**config.mk**
```make
export PLATFORM = ihp-sg13g2
export DESIGN_NAME = jpeg_dezigzag_buffer
export DESIGN_NICKNAME = d
export VERILOG_FILES = /design/src/rtl/jpeg_dezigzag_buffer.sv
export SDC_FILE = /design/constraint.sdc
export NUM_CORES = 2
export LEC_CHECK = 0
export ABC_AREA = 1
export BUFFER_PORTS_ARGS = -buffer_cell sg13g2_buf_1
export CAP_MARGIN = 5
export CORE_UTILIZATION = 45
export DETAILED_ROUTE_END_ITERATION = 8
export PLACE_DENSITY = 0.62
export SYNTH_ARGS = -nofsm -noshare
export SYNTH_HDL_FRONTEND = slang
export SYNTH_SLANG_ARGS = --single-unit
```
**constraint.sdc**
```tcl
create_clock -name clk -period 3.1 [get_ports clk]
set_input_delay 0.31 -clock clk [delete_from_list [all_inputs] [get_ports clk]]
set_output_delay 0.31 -clock clk [all_outputs]
set_load 0.01 [all_outputs]
```
**src/rtl/jpeg_dezigzag_buffer.sv**
```systemverilog
// Zigzag-to-raster reorder buffer for 8x8 coefficient blocks, ping-pong over two 64-entry banks.
// Optional start-of-block checking is enabled by defining JPEG_DEZIGZAG_SOB_CHECK_EN.
module jpeg_dezigzag_buffer #(
  parameter int DW    = 12,
  parameter int NBANK = 2
) (
  input  logic          clk,
  input  logic          rst,
  input  logic          in_valid,
  output logic          in_ready,
  input  logic [DW-1:0] in_data,
  output logic          out_valid,
  input  logic          out_ready,
  output logic [DW-1:0] out_data,
  output logic [5:0]    out_idx,
  output logic          out_last
`ifdef JPEG_DEZIGZAG_SOB_CHECK_EN
  ,
  input  logic          in_sob,
  output logic          sync_err
`endif
);

  // Raster position of each zigzag scan index.
  localparam logic [0:63][5:0] ZZ = '{
     0,  1,  8, 16,  9,  2,  3, 10, 17, 24, 32, 25, 18, 11,  4,  5,
    12, 19, 26, 33, 40, 48, 41, 34, 27, 20, 13,  6,  7, 14, 21, 28,
    35, 42, 49, 56, 57, 50, 43, 36, 29, 22, 15, 23, 30, 37, 44, 51,
    58, 59, 52, 45, 38, 31, 39, 46, 53, 60, 61, 54, 47, 55, 62, 63};

  logic [DW-1:0] mem [NBANK*64];
  logic [5:0]    wr_cnt, rd_cnt;
  logic          wr_bank, rd_bank;
  logic [1:0]    full;

  logic          wr_fire, rd_fire;
  logic [5:0]    wr_raster, wr_cnt_nxt;
  logic          wr_wrap;

  assign in_ready  = ~rst & ~full[wr_bank];
  assign out_valid = ~rst & full[rd_bank];
  assign out_data  = mem[{rd_bank, rd_cnt}];
  assign out_idx   = rst ? 6'd0 : rd_cnt;
  assign out_last  = out_valid & (rd_cnt == 6'd63);

  assign wr_fire = in_valid & in_ready;
  assign rd_fire = out_valid & out_ready;

  always_comb begin
    wr_raster  = ZZ[wr_cnt];
    wr_cnt_nxt = wr_cnt + 6'd1;
    wr_wrap    = (wr_cnt == 6'd63);
`ifdef JPEG_DEZIGZAG_SOB_CHECK_EN
    // A start marker mid-block abandons the partial block and restarts at index 0.
    if (in_sob && (wr_cnt != 6'd0)) begin
      wr_raster  = 6'd0;
      wr_cnt_nxt = 6'd1;
      wr_wrap    = 1'b0;
    end
`endif
  end

  always_ff @(posedge clk) begin
    if (wr_fire) mem[{wr_bank, wr_raster}] <= in_data;
  end

  // Write and read completions always target different banks, so both full-bit updates can land together.
  always_ff @(posedge clk) begin
    if (rst) begin
      wr_cnt  <= '0;
      rd_cnt  <= '0;
      wr_bank <= 1'b0;
      rd_bank <= 1'b0;
      full    <= '0;
    end else begin
      if (wr_fire) begin
        wr_cnt <= wr_cnt_nxt;
        if (wr_wrap) begin
          full[wr_bank] <= 1'b1;
          wr_bank       <= ~wr_bank;
        end
      end
      if (rd_fire) begin
        rd_cnt <= rd_cnt + 6'd1;
        if (rd_cnt == 6'd63) begin
          full[rd_bank] <= 1'b0;
          rd_bank       <= ~rd_bank;
        end
      end
    end
  end

`ifdef JPEG_DEZIGZAG_SOB_CHECK_EN
  always_ff @(posedge clk) begin
    if (rst) begin
      sync_err <= 1'b0;
    end else if (wr_fire && ((in_sob && wr_cnt != 6'd0) || (!in_sob && wr_cnt == 6'd0))) begin
      sync_err <= 1'b1;
    end
  end
`endif

endmodule
```
==> metrics.cfg <==
[status]
outcome = finished with violations
violations = fanout limit

[setup_path]
cp-end-kind = output port
critical_path_class = register to output port
critPathArrivalTime_ns = 2.53
worstPathCellList = inv_4 -> buf_16 -> nand2_1 -> buf_1 -> nor2b_1 -> nor4_2 -> nor2_1 -> buf_1 -> a21oi_1 -> nor2_1 -> nor2_2 -> nand2_2 -> buf_8 -> buf_1
cp_top_family = buffers and inverters
cpPeakStageDelay_ns = 0.42
crit_start = rd_cnt[0]
cpMaxStageDelayCell = buf_1
worst-endpoint-required_ns = 2.79
r2r-start = wr_cnt[1]
critPathLaunchType = register
cp_max_fo = 8
critical_path.most_common_cell = buf_1
critPathBufInv = 6

[yosys]
ys_types = 34
synth_seq_cells = 1552
yosys_warnings = 1
synth.yosys.seq_area_share = 0.484
synthFlopType = dfrbpq_1
avgSynthCellArea_sq_um = 15.2
synth_cells = 10300
syn_area_sq_um = 157000

[hold_path]
hold_path_class = register to register
hp-start = mem[89][4]

[sta]
drv_fanout = 1
rsz0062_at_grt = yes
setup_ws_ns = 0.256
setup_viol = 0
fmax_ghz = 0.352
finalCriticalPeriod_ns = 2.84
finalHoldViolCount = 0
period_share = 0.917
worstMarginPinSlew_ns = 0.729
drv_slew = 0
fin_worst_skew_ns = 0.0233
relSlewSlack = 0.709

[drt]
drtIter0Drc = 4908
drtPass1Iterations = 6
wl_per_cell_microns = 32.0
vias = 75800
routed_wl_mm = 408
via_per_inst = 5.94
drc = 0
ant_nets = 0

[cts]
worstSkewPairLatency_ns = 0.48
cts_max_path_buffers = 4
clockRootBuffer = buf_16
clk_pin_slew_ns = 0.03
numCtsBuffers = 243
cts.sinks = 1552
cts_tree = built
h-tree-depth = 5

[die]
num_rows = 155
die_w_microns = 626
io_pins = 37
n_tap_cell = 0
core-area_sq_um = 346000
die_h_microns = 626
die-area_sq_um = 392000
initial_core_util = 0.454

[global_routing]
grt_usage = 0.131
grt_pass1_wl_mm = 594
grt-ovfl-total = 0
antenna_found_initial = 5
grt_start_max_net_pins = 17
grt_pass1_vias = 75700

[layout]
stdcell_area_sq_um = 180000
n_fill_cell = 20100
drive_gt1_frac = 0.126
syn2layout_area_growth_pct = 14.6
final_core_util = 0.520
mostFrequentLayoutCell = nand2_1
final_cell_mix = nand2_1 (2995), nand3_1 (2307), tiehi (1552), dfrbpq_1 (1549), buf_1 (1184)
nets = 12800

[pwr]
irDropWorstVdd_v = 0.0161
power_density_nw_per_um2 = 270
totalPowerFinal_mw = 48.5
power_leakage_nw = 11200

[place]
dp_hpwl_mm = 318
place_congestion = 0.493
io_buffers = 36
place_ws_ns = 0.230
placed_cell_area_sq_um = 167000

[run]
cap_violations = 0

==> path summary, 6_finish.rpt <==
kind | to | slack [ns] | depth (start not counted)
worst max-delay path | out_data[8] | 0.26 | 14
worst min-delay path | mem[89][4] | 0.28 | 2
worst max register to register | mem[49][11] | 0.33 | 14
worst min register to register | mem[89][4] | 0.28 | 2
==> through the flow <==
step,hold slack (ns),cells,TNS [ns]
finish,0.282,12800,0
CTS,0.133,12800,-0.0479
detailed placement,0.276,12500,0
floorplan,0.263,11900,0
global route,0.159,12800,-0.148
global placement,0.273,12500,0
==> tightest hold or removal path: stages, from the launching register on <==
cell,delay [ns]
dfrbpq_1,0.17
nand2_1,0.04
nand2_1,0.04
==> where the power goes <==
part | switching [mW] | internal (mW)
clock | 6.34 | 11.5
sequential | 0.266 | 28.0
combinational | 1.69 | 0.755
total | 8.29 | 40.2
==> repair_timing <==
action                                  in CTS  in global routing
resized for setup                          135                187
endpoints found under the setup margin      12                 12
setup buffers                                4                 15
hold buffers                                 5                  0
hold endpoints to repair                    11                  0
pin swaps                                   24                 65
==> cells in the mapped netlist, types with 2 or more instances <==
cell | number | area [sq um]
nand3_1 | 2307 | 20900
o21ai_1 | 104 | 943
buf_8 | 317 | 7480
nor2b_2 | 6 | 76.2
buf_2 | 151 | 1370
nor3_1 | 27 | 245
nor2b_1 | 87 | 789
nor2_1 | 152 | 1100
nand4_1 | 2 | 21.8
inv_4 | 3 | 32.7
nand3b_1 | 20 | 254
nor2_2 | 16 | 174
buf_16 | 21 | 953
and2_1 | 3 | 27.2
buf_4 | 189 | 2740
nand2b_1 | 558 | 5060
inv_1 | 135 | 735
mux2_1 | 12 | 218
nand2_1 | 3035 | 22000
a22oi_1 | 54 | 586
nor4_1 | 10 | 109
buf_1 | 329 | 2390
nand2_2 | 781 | 8500
inv_2 | 5 | 36.3
a21oi_1 | 452 | 4100
dfrbpq_1 | 1552 | 76000
xnor2_1 | 2 | 29.0
==> final cells by class <==
| type | count | area [sq um] | share of cell area |
|---|---|---|---|
| tie | 1552 | 11300 | 0.0626 |
| antenna | 1 | 5.44 | 0.0000302 |
| timing repair buffer | 1636 | 15100 | 0.0837 |
| clock buffer | 245 | 11100 | 0.0618 |
| multi-input combinational | 7634 | 65700 | 0.365 |
| sequential | 1552 | 76000 | 0.423 |
| inverter | 143 | 822 | 0.00457 |
==> kinds of logic after synthesis <==
family | Yosys count | share of synthesized area
XOR/XNOR | 2 | 0.000185
buffers and inverters | 1150 | 0.100
multiplexers | 12 | 0.00139
AND/OR/NAND/NOR | 7008 | 0.378
AO/OA/AOI/OAI | 612 | 0.0360
flip-flops | 1552 | 0.484
other | 1 | 0.0000462
==> sequential cells by signal, summed over array words and instances, names as in the netlist <==
register / flops
full: 2
mem: 1536
rd_bank: 1
rd_cnt: 6
wr_bank: 1
wr_cnt: 6
==> layer usage <==
metal	GRT usage	wire, microns	vias up	share of wire
Metal5	0	479	-	0.0012
Metal4	0.00352	19400	53	0.047
Metal3	0.225	192000	2412	0.47
Metal2	0.303	196000	35200	0.48
Metal1	-	-	38100	-
(Power assumes the default switching activity.)
